## src/rtl/vu_commit_collector_if.sv

```systemverilog
// Command-issue and lane-commit bundle between the scalar issuer, the vector lanes and the commit collector.
// The master modport drives the issue and commit inputs; the slave modport is the collector itself.
interface vu_commit_collector_if #(
    parameter int NUM_LANE         = 4,
    parameter int NUM_ENTRY_HAZARD = 8
);
    localparam int W = $clog2(NUM_ENTRY_HAZARD);

    logic                    I_Issue;
    logic [W-1:0]            I_Issue_No;
    logic [NUM_LANE-1:0]     I_En_Lane;
    logic                    O_Full;
    logic                    O_Empty;
    logic [W:0]              O_Num_Pending;
    logic [NUM_LANE-1:0]     I_Lane_Commit;
    logic [NUM_LANE*W-1:0]   I_Lane_Issue_No;
    logic                    O_Commit;
    logic [W-1:0]            O_Commit_No;
    logic                    O_Err;

    modport master (
        output I_Issue, I_Issue_No, I_En_Lane, I_Lane_Commit, I_Lane_Issue_No,
        input  O_Full, O_Empty, O_Num_Pending, O_Commit, O_Commit_No, O_Err
    );

    modport slave (
        input  I_Issue, I_Issue_No, I_En_Lane, I_Lane_Commit, I_Lane_Issue_No,
        output O_Full, O_Empty, O_Num_Pending, O_Commit, O_Commit_No, O_Err
    );
endinterface

```

## src/rtl/vu_commit_collector.sv

```systemverilog
// Tracks issued vector commands, gathers per-lane commits and retires commands strictly in issue order.
// Retire is one cycle after the head completes; O_Full holds off the issuer, O_Err flags protocol violations.
module vu_commit_collector #(
    parameter int NUM_LANE         = 4,
    parameter int NUM_ENTRY_HAZARD = 8
) (
    input  logic                 clock,
    input  logic                 reset,
    vu_commit_collector_if.slave bus
);
    localparam int W = $clog2(NUM_ENTRY_HAZARD);
    localparam logic [W:0] C_DEPTH = (W+1)'(NUM_ENTRY_HAZARD);

    logic [NUM_ENTRY_HAZARD-1:0]                r_v;
    logic [NUM_ENTRY_HAZARD-1:0][NUM_LANE-1:0]  r_en_lane;
    logic [NUM_ENTRY_HAZARD-1:0][NUM_LANE-1:0]  r_en_commit;
    logic [NUM_ENTRY_HAZARD-1:0][W-1:0]         r_fifo;
    logic [W-1:0]                               r_head;
    logic [W-1:0]                               r_tail;
    logic [W:0]                                 r_count;
    logic                                       r_commit;
    logic [W-1:0]                               r_commit_no;
    logic                                       r_full;
    logic                                       r_empty;
    logic                                       r_err;

    logic [W-1:0]                               w_head_no;
    logic                                       w_retire;
    logic                                       w_issue_ok;
    logic                                       w_issue_err;
    logic [NUM_ENTRY_HAZARD-1:0]                w_v;
    logic [NUM_ENTRY_HAZARD-1:0][NUM_LANE-1:0]  w_en_lane;
    logic [NUM_ENTRY_HAZARD-1:0][NUM_LANE-1:0]  w_en_commit;
    logic [W-1:0]                               w_lane_no;
    logic                                       w_lane_err;
    logic [W:0]                                 w_count;

    assign w_head_no = r_fifo[r_head];
    assign w_retire  = (r_count != '0) && r_v[w_head_no] &&
                       (r_en_commit[w_head_no] == r_en_lane[w_head_no]);

    // A full table still accepts an issue when the head retires in the same cycle, and the
    // retiring issue_no may be reused immediately.
    assign w_issue_ok  = bus.I_Issue && (!r_full || w_retire) &&
                         !(r_v[bus.I_Issue_No] && !(w_retire && (w_head_no == bus.I_Issue_No)));
    assign w_issue_err = bus.I_Issue && !w_issue_ok;

    // Retire clears first, issue overwrites, then lane commits see the resulting entry.
    always_comb begin
        w_v         = r_v;
        w_en_lane   = r_en_lane;
        w_en_commit = r_en_commit;
        w_lane_no   = '0;
        w_lane_err  = 1'b0;
        if (w_retire) begin
            w_v[w_head_no] = 1'b0;
        end
        if (w_issue_ok) begin
            w_v[bus.I_Issue_No]         = 1'b1;
            w_en_lane[bus.I_Issue_No]   = bus.I_En_Lane;
            w_en_commit[bus.I_Issue_No] = '0;
        end
        for (int l = 0; l < NUM_LANE; l++) begin
            w_lane_no = bus.I_Lane_Issue_No[l*W +: W];
            if (bus.I_Lane_Commit[l]) begin
                if (w_v[w_lane_no] && w_en_lane[w_lane_no][l] && !w_en_commit[w_lane_no][l]) begin
                    w_en_commit[w_lane_no][l] = 1'b1;
                end else begin
                    w_lane_err = 1'b1;
                end
            end
        end
    end

    always_comb begin
        w_count = r_count;
        if (w_issue_ok && !w_retire) begin
            w_count = r_count + (W+1)'(1);
        end else if (!w_issue_ok && w_retire) begin
            w_count = r_count - (W+1)'(1);
        end
    end

    always_ff @(posedge clock or posedge reset) begin
        if (reset) begin
            r_v         <= '0;
            r_en_lane   <= '0;
            r_en_commit <= '0;
            r_fifo      <= '0;
            r_head      <= '0;
            r_tail      <= '0;
            r_count     <= '0;
            r_commit    <= 1'b0;
            r_commit_no <= '0;
            r_full      <= 1'b0;
            r_empty     <= 1'b1;
            r_err       <= 1'b0;
        end else begin
            r_v         <= w_v;
            r_en_lane   <= w_en_lane;
            r_en_commit <= w_en_commit;
            if (w_issue_ok) begin
                r_fifo[r_tail] <= bus.I_Issue_No;
                r_tail         <= r_tail + W'(1);
            end
            if (w_retire) begin
                r_head      <= r_head + W'(1);
                r_commit_no <= w_head_no;
            end
            r_commit <= w_retire;
            r_count  <= w_count;
            r_full   <= (w_count == C_DEPTH);
            r_empty  <= (w_count == '0);
            r_err    <= r_err | w_issue_err | w_lane_err;
        end
    end

    assign bus.O_Full        = r_full;
    assign bus.O_Empty       = r_empty;
    assign bus.O_Num_Pending = r_count;
    assign bus.O_Commit      = r_commit;
    assign bus.O_Commit_No   = r_commit_no;
    assign bus.O_Err         = r_err;
endmodule

```

## src/flat_wrapper.sv

```systemverilog
// flat-port wrapper written by rule: the top's interface ports become plain ports
module vu_commit_collector_flat 
#(
    parameter int NUM_LANE         = 4,
    parameter int NUM_ENTRY_HAZARD = 8
)
  (clock, reset, bus_I_Issue, bus_I_Issue_No, bus_I_En_Lane, bus_I_Lane_Commit, bus_I_Lane_Issue_No, bus_O_Full, bus_O_Empty, bus_O_Num_Pending, bus_O_Commit, bus_O_Commit_No, bus_O_Err);
  vu_commit_collector_if #(.NUM_LANE(NUM_LANE), .NUM_ENTRY_HAZARD(NUM_ENTRY_HAZARD)) bus_i ();
  input  logic clock;
  input  logic reset;
  input wire logic [$bits(bus_i.I_Issue)-1:0] bus_I_Issue;
  input wire logic [$bits(bus_i.I_Issue_No)-1:0] bus_I_Issue_No;
  input wire logic [$bits(bus_i.I_En_Lane)-1:0] bus_I_En_Lane;
  input wire logic [$bits(bus_i.I_Lane_Commit)-1:0] bus_I_Lane_Commit;
  input wire logic [$bits(bus_i.I_Lane_Issue_No)-1:0] bus_I_Lane_Issue_No;
  output wire logic [$bits(bus_i.O_Full)-1:0] bus_O_Full;
  output wire logic [$bits(bus_i.O_Empty)-1:0] bus_O_Empty;
  output wire logic [$bits(bus_i.O_Num_Pending)-1:0] bus_O_Num_Pending;
  output wire logic [$bits(bus_i.O_Commit)-1:0] bus_O_Commit;
  output wire logic [$bits(bus_i.O_Commit_No)-1:0] bus_O_Commit_No;
  output wire logic [$bits(bus_i.O_Err)-1:0] bus_O_Err;
  assign bus_i.I_Issue = bus_I_Issue;
  assign bus_i.I_Issue_No = bus_I_Issue_No;
  assign bus_i.I_En_Lane = bus_I_En_Lane;
  assign bus_i.I_Lane_Commit = bus_I_Lane_Commit;
  assign bus_i.I_Lane_Issue_No = bus_I_Lane_Issue_No;
  assign bus_O_Full = bus_i.O_Full;
  assign bus_O_Empty = bus_i.O_Empty;
  assign bus_O_Num_Pending = bus_i.O_Num_Pending;
  assign bus_O_Commit = bus_i.O_Commit;
  assign bus_O_Commit_No = bus_i.O_Commit_No;
  assign bus_O_Err = bus_i.O_Err;
  vu_commit_collector #(.NUM_LANE(NUM_LANE), .NUM_ENTRY_HAZARD(NUM_ENTRY_HAZARD)) u_core (.clock(clock), .reset(reset), .bus(bus_i));
endmodule
```

## config.mk

```make
export PLATFORM = ihp-sg13g2
export DESIGN_NAME = vu_commit_collector_flat
export DESIGN_NICKNAME = d
export VERILOG_FILES = /design/src/rtl/vu_commit_collector_if.sv /design/src/rtl/vu_commit_collector.sv /design/src/flat_wrapper.sv
export SDC_FILE = /design/constraint.sdc
export NUM_CORES = 1
export LEC_CHECK = 0
export ABC_AREA = 1
export BUFFER_PORTS_ARGS = -buffer_cell sg13g2_buf_2
export CORE_ASPECT_RATIO = 1.1
export CORE_MARGIN = 20
export CORE_UTILIZATION = 45
export CTS_CLUSTER_SIZE = 4
export DETAILED_ROUTE_END_ITERATION = 8
export PLACE_DENSITY_LB_ADDON = 0.08
export SLEW_MARGIN = 0
export SYNTH_ARGS = -nofsm -noshare
export SYNTH_HDL_FRONTEND = slang
export SYNTH_SLANG_ARGS = --single-unit
```

## constraint.sdc

```tcl
create_clock -name clock -period 6.2 [get_ports clock]
set_input_delay 0.31 -clock clock [delete_from_list [all_inputs] [get_ports clock]]
set_output_delay 0.31 -clock clock [all_outputs]
set_load 0.005 [all_outputs]
```

==> results of run 1 <==
[worst min-delay path by stage]
stage          depth (start not counted)  slack [ps]                          endpoint
2_1_floorplan                          2         270      u_core.r_fifo[0]$_DFFE_PP0P_
3_3_place_gp                           2         280      u_core.r_fifo[2]$_DFFE_PP0P_
3_5_place_dp                           2         280      u_core.r_fifo[6]$_DFFE_PP0P_
4_1_cts                                3         130  u_core.r_en_commit[24]$_DFF_PP0_
5_1_grt                                3         100        u_core.bus.O_Err$_DFF_PP0_
6_report                               3         150        u_core.bus.O_Err$_DFF_PP0_
[sequential cells by signal (all words and copies together) (netlist names)]
register	cells
u_core.bus.O_Err	1
u_core.bus.O_Commit	1
u_core.r_tail	3
u_core.bus.O_Commit_No	3
u_core.r_v	8
u_core.bus.O_Empty	1
u_core.r_en_lane	32
u_core.bus.O_Num_Pending	4
u_core.bus.O_Full	1
u_core.r_fifo	24
u_core.r_en_commit	32
u_core.r_head	3
[metal layers]
layer / vias to the layer above / share of wire, % / track usage (%)
Metal1: 3601 / - / -
Metal2: 3363 / 50 / 24.0
Metal3: 242 / 43 / 14.9
Metal4: 2 / 6.2 / 1.09
Metal5: - / 0.040 / 0
[cell usage after synthesis]
cell type and number:
a21o_1 1, a21oi_1 13, a21oi_2 1, a22oi_1 10
and2_1 2, buf_1 28, buf_16 1, buf_2 12
buf_4 16, buf_8 4, dfrbpq_1 113, inv_1 72
inv_2 7, inv_4 2, nand2_1 319, nand2_2 11
nand2b_1 11, nand3_1 123, nand4_1 21, nor2_1 98
nor2_2 12, nor2b_1 35, nor2b_2 1, nor3_1 16
nor3_2 1, nor4_1 1, o21ai_1 91, xnor2_1 11
xor2_1 2
[final cells by class]
cell class | count | share of cell area, %
clock buffer | 49 | 10.1
clock inverter | 15 | 0.549
inverter | 81 | 3.12
multi-input combinational | 780 | 43.8
sequential | 113 | 37.2
timing repair buffer | 97 | 5.18
[power by group through the flow]
stage	registers [W]	clock network (W)	logic [W]
after floorplan	0.00150	0	0.000978
after global placement	0.00157	0	0.00124
after detailed placement	0.00157	0	0.00124
after CTS	0.00156	0.00109	0.00125
after global routing	0.00158	0.00114	0.00141
final	0.00156	0.00108	0.00127
[tightest hold or removal path, cell delays in order]
cell	delay (ps)
buf_2	60
a21oi_1	60
nand3_1	40
[per-stage QoR]
| stage | hold slack [ps] | util [%] | cells |
|---|---|---|---|
| 5_1_grt | 105 | 52.5 | 1135 |
| 4_1_cts | 135 | 52.5 | 1135 |
| 3_3_place_gp | 279 | 46.9 | 1071 |
| 2_1_floorplan | 266 | - | 1035 |
| 6_report | 154 | 52.5 | 1135 |
| 3_5_place_dp | 283 | 46.9 | 1071 |
[cells by family (layout without fill, tap and decap cells)]
| kind of cell | after synthesis | in the layout | synth area share [%] |
|---|---|---|---|
| buffers and inverters | 142 | 242 | 8.70 |
| and+or+nand+nor | 651 | 651 | 39.7 |
| AOI/OAI and AO/OA | 116 | 116 | 8.18 |
| xor gates and xnor gates | 13 | 13 | 1.43 |
| DFF | 113 | 113 | 42.0 |
==> flow_metrics.env, run 1 <==
export IMPL_path_buf_inv=6
export IMPL_syn_nets=1061
export IMPL_grt_pass1_vias=7031
export IMPL_grt_use_total_pct=9.70
export IMPL_wl_per_cell_um=28.5
export IMPL_ff2ff_setup_slack_ps=1580
export IMPL_final_cell_area_sq_um=14900
export IMPL_synth_cell_types=29
export IMPL_cp_common_cell="nand2_1"
export IMPL_yosys_warnings=1
export IMPL_critPathLaunchType="flip-flop"
export IMPL_io_pins=37
export IMPL_power_leakage_nw=900
export IMPL_drv_max_cap_violation_count=0
export IMPL_p_int_w=0.00261
export IMPL_fin_ws_ps=1580
export IMPL_final_common_cell="nand2_1"
export IMPL_power_frac_comb_pct=32.5
export IMPL_drt_initial_drc_count=501
export IMPL_diodes=0
export IMPL_postCtsSetupRepairBufs=0
export IMPL_finalSetupViolCount=0
export IMPL_period_minus_slack_ps=4620
export IMPL_htree_levels=5
export IMPL_io_buffer_count=36
export IMPL_die_w_um=203
export IMPL_drt_pass1_iter_count=4
export IMPL_crit_cells=30
export IMPL_ant_nets=0
export IMPL_die_area_sq_um=44600
export IMPL_violations="max-fanout violations"
export IMPL_numCtsBuffers=49
export IMPL_drive_above_1_share_pct=10.6
export IMPL_crit_slowest_cell="nand4_1"
export IMPL_fin_crit_sh_pct=74.5
export IMPL_pre_cts_ws_ps=1680
export IMPL_synthToLayoutAreaGrowth_pct=12.7
export IMPL_tap_cells=0
export IMPL_wl_metal2_mm=16.3
export IMPL_totalNegativeSetupSlack_ps=0
export IMPL_route_metal3_wl_mm=14.1
export IMPL_powerDensity_nw_per_um2=263
export IMPL_synth_cell_area_sq_um=13200
export IMPL_cp_end_kind="flip-flop"
export IMPL_syn_inst=1035
export IMPL_critPathMaxStageDelay_ps=580
export IMPL_final_cell_mix="nand2_1 (319), nand3_1 (123), dfrbpq_1 (113), nor2_1 (98), o21ai_1 (91)"
export IMPL_vias=7208
export IMPL_dp_hpwl_mm=24.7
export IMPL_initial_core_util_pct=46.6
export IMPL_avgSynthCellArea_sq_um=12.7
export IMPL_worstHoldStart="bus_I_Lane_Commit[3]"
export IMPL_regArea_sq_um=5540
export IMPL_drc=0
export IMPL_clock_sinks=113
export IMPL_wl_mm=32.3
export IMPL_row_count=46
export IMPL_synth_top_area_share_pct=42.0
export IMPL_cts_tree="built"
export IMPL_max_freq_mhz=216
export IMPL_crit_start="u_core.r_head[0]$_DFFE_PP0P_"
export IMPL_die_h_um=220
export IMPL_vias_per_cell=6.35
export IMPL_synth_largest_area_cell="dfrbpq_1"
export IMPL_finalMaxSlewViolations=0
export IMPL_r2r_end="u_core.bus.O_Err$_DFF_PP0_"
export IMPL_overflow=0
export IMPL_gp_congestion=0.511
export IMPL_cp_max_fo=8
export IMPL_endpoint="u_core.bus.O_Err$_DFF_PP0_"
export IMPL_cp_data_arrival_time_ps=4860
export IMPL_p_switching_w=0.00131
export IMPL_skew_ps=13.2
export IMPL_p_total_w=0.00391
export IMPL_hold_violations=0
export IMPL_synth_area_leaders="dfrbpq_1 (42%), nand2_1 (18%), nand3_1 (8.5%)"
export IMPL_multi_input_area_sq_um=6510
export IMPL_timing_rr_start="u_core.r_head[0]$_DFFE_PP0P_"
export IMPL_peakVddDrop_mv=5.79
export IMPL_placed_area_sq_um=13300
export IMPL_ys_ff_latch=113
export IMPL_ys_seq_area_share_pct=42.0
export IMPL_ctsResizeCount=0
export IMPL_critPathRequiredTime_ps=6440
export IMPL_outcome="complete, but fails checks"
export IMPL_path_clk_slew_ps=20
export IMPL_r2r_cells=30
export IMPL_metal4_length_mm=2.01
export IMPL_grt_start_max_net_pins=17
export IMPL_drv_fanout=1
export IMPL_rsz0062_at_grt="false"
export IMPL_worstMarginPinSlew_ps=653
export IMPL_p_clk_share_pct=27.7
export IMPL_hold_buffers=0
export IMPL_relSlewSlack_pct=74.0
export IMPL_clock_root_buffer="buf_8"
export IMPL_final_nets=1148
export IMPL_fill_cells=1746
export IMPL_cts_buffer_depth=3
export IMPL_antenna_found_initial=0
export IMPL_core_sq_um=28300
export IMPL_path_class="reg2reg"
export IMPL_clkLatencyLatePin_ps=380
export IMPL_seqPwrFrac_pct=39.9
export IMPL_worstHoldPathType="in2reg"
export IMPL_crit_family="simple AND/OR/NAND/NOR gates"
export IMPL_grt_pass1_wl_mm=48.7
export IMPL_p_sw_share_pct=33.4
No activity file was read; power rests on OpenSTA's default activity.
==> run 2, diff against run 1 <==
==> constraint.sdc (replaced) <==
create_clock -name clock -period 3.8 [get_ports clock]
set_input_delay 0.19 -clock clock [delete_from_list [all_inputs] [get_ports clock]]
set_output_delay 0.19 -clock clock [all_outputs]
set_load 0.005 [all_outputs]
==> flow_metrics.env, run 2 (synthesis gave the netlist of run 1 again) <==
export IMPL_initial_core_util_pct=46.6
export IMPL_cts_buffer_depth=3
export IMPL_core_sq_um=28300
export IMPL_route_metal3_wl_mm=14.1
export IMPL_final_cell_mix="nand2_1 (317), nand3_1 (123), dfrbpq_1 (111), nor2_1 (98), o21ai_1 (91)"
export IMPL_diodes=0
export IMPL_synthToLayoutAreaGrowth_pct=15.2
export IMPL_vias=7288
export IMPL_multi_input_area_sq_um=6520
export IMPL_die_h_um=220
export IMPL_io_pins=37
export IMPL_wl_mm=32.6
export IMPL_grt_start_max_net_pins=17
export IMPL_critPathLaunchType="flip-flop"
export IMPL_finalMaxSlewViolations=0
export IMPL_totalNegativeSetupSlack_ps=0
export IMPL_path_class="reg2reg"
export IMPL_overflow=0
export IMPL_fin_ws_ps=346
export IMPL_hold_buffers=0
export IMPL_critPathMaxStageDelay_ps=270
export IMPL_worstHoldPathType="in2reg"
export IMPL_rsz0062_at_grt="false"
export IMPL_p_int_w=0.00435
export IMPL_p_switching_w=0.00214
export IMPL_relSlewSlack_pct=83.9
export IMPL_path_clk_slew_ps=20
export IMPL_final_cell_count_no_fill=1167
export IMPL_cp_end_kind="flip-flop"
export IMPL_grt_use_total_pct=9.79
export IMPL_gp_congestion=0.497
export IMPL_r2r_cells=33
export IMPL_fill_cells=1701
export IMPL_period_minus_slack_ps=3450
export IMPL_cp_max_fo=8
export IMPL_drc=0
export IMPL_max_freq_mhz=290
export IMPL_dp_cells=1086
export IMPL_final_nets=1180
export IMPL_skew_ps=6.60
export IMPL_power_leakage_nw=892
export IMPL_drv_fanout=1
export IMPL_cts_tree="built"
export IMPL_vias_per_cell=6.25
export IMPL_powerDensity_nw_per_um2=427
export IMPL_regArea_sq_um=5540
export IMPL_numCtsBuffers=49
export IMPL_violations="max-fanout violations"
export IMPL_grt_pass1_wl_mm=49.5
export IMPL_wl_per_cell_um=28.0
export IMPL_fin_crit_sh_pct=90.9
export IMPL_worst_hold_slack_ps=45.8
export IMPL_dp_hpwl_mm=24.9
export IMPL_drive_above_1_share_pct=12.3
export IMPL_outcome="complete, but fails checks"
export IMPL_antenna_found_initial=0
export IMPL_seqPwrFrac_pct=39.1
export IMPL_die_area_sq_um=44600
export IMPL_wl_metal2_mm=17.0
export IMPL_worstMarginPinSlew_ps=404
export IMPL_hold_violations=0
export IMPL_row_count=46
export IMPL_clock_root_buffer="buf_8"
export IMPL_hold_depth=3
export IMPL_final_cell_area_sq_um=15200
export IMPL_ant_nets=0
export IMPL_clkLatencyLatePin_ps=370
export IMPL_placed_area_sq_um=13400
export IMPL_p_clk_share_pct=27.2
export IMPL_largestRegisters="u_core.r_en_commit x32, u_core.r_en_lane x32, u_core.r_fifo x24"
export IMPL_grt_pass1_vias=7115
export IMPL_drt_initial_drc_count=420
export IMPL_critPathRequiredTime_ps=4030
export IMPL_finalSetupViolCount=0
export IMPL_clock_sinks=113
export IMPL_drv_max_cap_violation_count=0
export IMPL_tap_cells=0
export IMPL_die_w_um=203
export IMPL_final_common_cell="nand2_1"
export IMPL_metal4_length_mm=1.38
export IMPL_drt_pass1_iter_count=4
export IMPL_peakVddDrop_mv=9.80
export IMPL_io_buffer_count=36
export IMPL_p_sw_share_pct=33.0
export IMPL_cp_common_cell="nand2_1"
export IMPL_cp_data_arrival_time_ps=3680
export IMPL_power_frac_comb_pct=33.7
export IMPL_pre_cts_ws_ps=84.8
export IMPL_crit_slowest_cell="nand3_1"
export IMPL_htree_levels=5
==> run 2: power groups by stage <==
stage | logic, W | registers [W] | clock network [W]
after global routing | 0.00244 | 0.00258 | 0.00184
after floorplan | 0.00160 | 0.00245 | 0
after global placement | 0.00206 | 0.00255 | 0
after CTS | 0.00206 | 0.00254 | 0.00177
after detailed placement | 0.00205 | 0.00255 | 0
final | 0.00219 | 0.00254 | 0.00177
==> run 2: metal layers <==
layer | global-route usage [%] | share of wire [%]
Metal2 | 25.1 | 52
Metal3 | 15.2 | 43
Metal4 | 0.0892 | 4.2
Metal5 | 0 | 0.39
==> run 2: worst max-delay path, delay by kind of cell (launching register included) <==
kind / cells / cell delay [ps]
buf+inv: 7 / 760
flops: 1 / 220
compound gates: 2 / 260
simple gates: 24 / 2060
==> run 2: metrics by stage <==
step | utilization (%) | power (W)
final | 53.7 | 0.00649
after floorplan | - | 0.00405
after global routing | 53.7 | 0.00686
after global placement | 47.4 | 0.00461
after detailed placement | 47.4 | 0.00460
after CTS | 53.0 | 0.00637
==> run 2: final timing paths <==
kind,endpoint,from,slack (ps)
setup / recovery,u_core.r_en_commit[15]$_DFF_PP0_,u_core.r_head[1]$_DFFE_PP0P_,350
setup reg to reg,u_core.r_en_commit[15]$_DFF_PP0_,u_core.r_head[1]$_DFFE_PP0P_,350
min in group asynchronous,u_core.r_en_lane[25]$_DFF_PP0_,reset,130
max in group asynchronous,u_core.bus.O_Full$_DFF_PP0_,reset,2680
hold / removal,u_core.r_en_commit[8]$_DFF_PP0_,bus_I_Lane_Commit[0],50
hold reg to reg,u_core.r_fifo[13]$_DFFE_PP0P_,u_core.r_fifo[13]$_DFFE_PP0P_,290
==> run 2: repair_timing <==
item,CTS,global route
gates resized for setup,0,9
endpoints found under the setup margin,0,43
endpoints found under the hold margin,0,0
setup buffers,0,18
==> run 2: area by class of cell <==
type	count	share of cell area, %
Multi-Input combinational cell	780	42.9
Sequential cell	113	36.5
Clock buffer	49	9.90
Timing Repair Buffer	129	7.12
Inverter	81	3.06
Clock inverter	15	0.537
==> run 3, diff against run 2 <==
--- a/config.mk
+++ b/config.mk
@@ -6,12 +6,12 @@
 export NUM_CORES = 1
 export LEC_CHECK = 0
 export ABC_AREA = 1
-export BUFFER_PORTS_ARGS = -buffer_cell sg13g2_buf_2
 export CORE_ASPECT_RATIO = 1.1
 export CORE_MARGIN = 20
 export CORE_UTILIZATION = 45
 export CTS_CLUSTER_SIZE = 4
 export DETAILED_ROUTE_END_ITERATION = 8
+export DONT_BUFFER_PORTS = 1
 export PLACE_DENSITY_LB_ADDON = 0.08
 export SLEW_MARGIN = 0
 export SYNTH_ARGS = -nofsm -noshare
==> flow_metrics.env, run 3 (synthesis gave the netlist of run 1 again) <==
export IMPL_cp_max_fo=8
export IMPL_metal4_length_mm=2.08
export IMPL_cp_end_kind="flip-flop"
export IMPL_wl_per_cell_um=28.5
export IMPL_die_area_sq_um=44600
export IMPL_overflow=0
export IMPL_final_common_cell="nand2_1"
export IMPL_grt_start_max_net_pins=17
export IMPL_worstMarginPinSlew_ps=476
export IMPL_cts_tree="built"
export IMPL_drive_above_1_share_pct=9.47
export IMPL_critPathMaxStageDelay_ps=240
export IMPL_htree_levels=5
export IMPL_vias_per_cell=6.30
export IMPL_r2r_cells=31
export IMPL_period_minus_slack_ps=3410
export IMPL_fin_crit_sh_pct=89.8
export IMPL_dp_cells=1048
export IMPL_p_switching_w=0.00211
export IMPL_worstHoldStart="bus_I_Lane_Issue_No[3]"
export IMPL_grt_pass1_vias=6816
export IMPL_crit_slowest_cell="dfrbpq_2"
export IMPL_gp_congestion=0.484
export IMPL_seqPwrFrac_pct=39.6
export IMPL_path_class="reg2reg"
export IMPL_crit_start="u_core.r_head[0]$_DFFE_PP0P_"
export IMPL_vias=7120
export IMPL_hold_depth=3
export IMPL_clock_sinks=113
export IMPL_violations="max-fanout violations"
export IMPL_final_cell_mix="nand2_1 (317), nand3_1 (123), dfrbpq_1 (112), nor2_1 (97), o21ai_1 (91)"
export IMPL_outcome="complete, but fails checks"
export IMPL_powerDensity_nw_per_um2=431
export IMPL_dp_hpwl_mm=24.7
export IMPL_row_count=46
export IMPL_final_nets=1143
export IMPL_drt_initial_drc_count=442
export IMPL_p_clk_share_pct=27.4
export IMPL_skew_ps=13.7
export IMPL_cp_common_cell="nand2_1"
export IMPL_top_usage_layer="Metal2"
export IMPL_drc=0
export IMPL_max_freq_mhz=293
export IMPL_die_w_um=203
export IMPL_wl_metal2_mm=16.0
export IMPL_drv_fanout=1
export IMPL_ant_nets=0
export IMPL_clock_root_buffer="buf_8"
export IMPL_finalMaxSlewViolations=0
export IMPL_power_frac_comb_pct=33.0
export IMPL_cts_buffer_depth=3
export IMPL_r2r_end="u_core.r_en_commit[25]$_DFF_PP0_"
export IMPL_die_h_um=220
export IMPL_synthToLayoutAreaGrowth_pct=13.1
export IMPL_placed_area_sq_um=13100
export IMPL_path_clk_slew_ps=20
export IMPL_holdPathEnd="u_core.r_en_commit[1]$_DFF_PP0_"
export IMPL_ff2ff_setup_slack_ps=390
export IMPL_critPathLaunchType="flip-flop"
export IMPL_initial_core_util_pct=46.6
export IMPL_p_int_w=0.00431
export IMPL_grt_use_metal2_pct=24.4
export IMPL_core_sq_um=28300
export IMPL_worstHoldPathType="in2reg"
export IMPL_grt_use_total_pct=9.73
export IMPL_drv_max_cap_violation_count=0
export IMPL_final_cell_area_sq_um=14900
export IMPL_grt_pass1_wl_mm=49.0
export IMPL_p_sw_share_pct=32.8
export IMPL_finalSetupViolCount=0
export IMPL_gr_usage_metal3_pct=15.1
export IMPL_io_buffer_count=0
export IMPL_timing_rr_start="u_core.r_head[0]$_DFFE_PP0P_"
export IMPL_peakVddDrop_mv=12.6
export IMPL_clkLatencyLatePin_ps=380
export IMPL_hold_violations=0
export IMPL_numCtsBuffers=49
export IMPL_io_pins=37
export IMPL_largestRegisters="u_core.r_en_commit x32, u_core.r_en_lane x32, u_core.r_fifo x24"
export IMPL_diodes=0
export IMPL_cp_data_arrival_time_ps=3640
export IMPL_tap_cells=0
export IMPL_power_leakage_nw=908
export IMPL_route_metal3_wl_mm=14.1
export IMPL_grtUsagemetal4_pct=0.585
export IMPL_wl_mm=32.2
export IMPL_drt_pass1_iter_count=4
export IMPL_critPathRequiredTime_ps=4030
export IMPL_relSlewSlack_pct=81.0
export IMPL_final_cell_count_no_fill=1130
export IMPL_antenna_found_initial=0
run 3: cell types whose count changed in the layout (fill, tap and decap cells not counted):
cell	before	now
nor3_1	15	16
nor3_2	2	1
dfrbpq_2	2	1
buf_8	34	35
nor2_2	12	13
buf_1	75	67
buf_4	6	4
dlygate4sd3_1	0	6
dfrbpq_1	111	112
nor2_1	98	97
buf_2	47	13
run 3: how the worst max path moves through the flow:
stage | end | slack, ps | depth (start not counted)
6_report | u_core.r_en_commit[25]$_DFF_PP0_ | 390 | 31
5_1_grt | u_core.r_en_commit[24]$_DFF_PP0_ | -1 | 29
4_1_cts | u_core.bus.O_Err$_DFF_PP0_ | 50 | 30
3_5_place_dp | u_core.bus.O_Err$_DFF_PP0_ | -180 | 25
3_3_place_gp | u_core.bus.O_Err$_DFF_PP0_ | -90 | 25
2_1_floorplan | u_core.bus.O_Err$_DFF_PP0_ | 1250 | 35
run 3: worst max-delay path: cells and delay by family (launching register included):
kind	cells	cell delay (ps)
DFF	1	240
buffers and inverters	7	930
and+or+nand+nor	22	1800
AOI/OAI and AO/OA	2	300
run 3: layer usage:
metal   up-vias  part of all wire (%)
Metal3      248                    44
Metal1     3602                     -
Metal5        -                  0.10
Metal4        3                   6.5
Metal2     3267                    50
run 3: cell type report:
type / instances / area [sq um]
Fill cell: 1703 / 13400
Sequential cell: 113 / 5540
Clock buffer: 49 / 1500
Inverter: 81 / 464
Multi-Input combinational cell: 780 / 6520
Timing Repair Buffer: 92 / 807
Clock inverter: 15 / 81.6
run 3: power by group through the flow:
stage / registers [W] / clock network (W) / logic [W]
2_1_floorplan: 0.00245 / 0 / 0.00160
3_3_place_gp: 0.00256 / 0 / 0.00200
3_5_place_dp: 0.00255 / 0 / 0.00202
4_1_cts: 0.00254 / 0.00177 / 0.00204
5_1_grt: 0.00259 / 0.00184 / 0.00237
6_report: 0.00254 / 0.00176 / 0.00212
run 3: repair_timing:
| action | in CTS | in global routing |
|---|---|---|
| gates resized for setup | 2 | 9 |
| setup buffers | 1 | 11 |
| setup endpoints to repair | 23 | 35 |
| hold buffers | 6 | 0 |
| pin swaps | 1 | 5 |
| endpoints found under the hold margin | 30 | 0 |
run 3: per-stage QoR:
stage	util, %	total power [W]	TNS, ps	hold slack, ps	setup WS (ps)
final	52.7	0.00642	0	17.3	387
after global routing	52.7	0.00679	-1.27	7.01	-1.27
after CTS	52.2	0.00635	0	4.05	54.8
after detailed placement	46.2	0.00457	-1150	281	-182
after global placement	46.2	0.00456	-126	277	-86.8
after floorplan	-	0.00405	0	266	1250
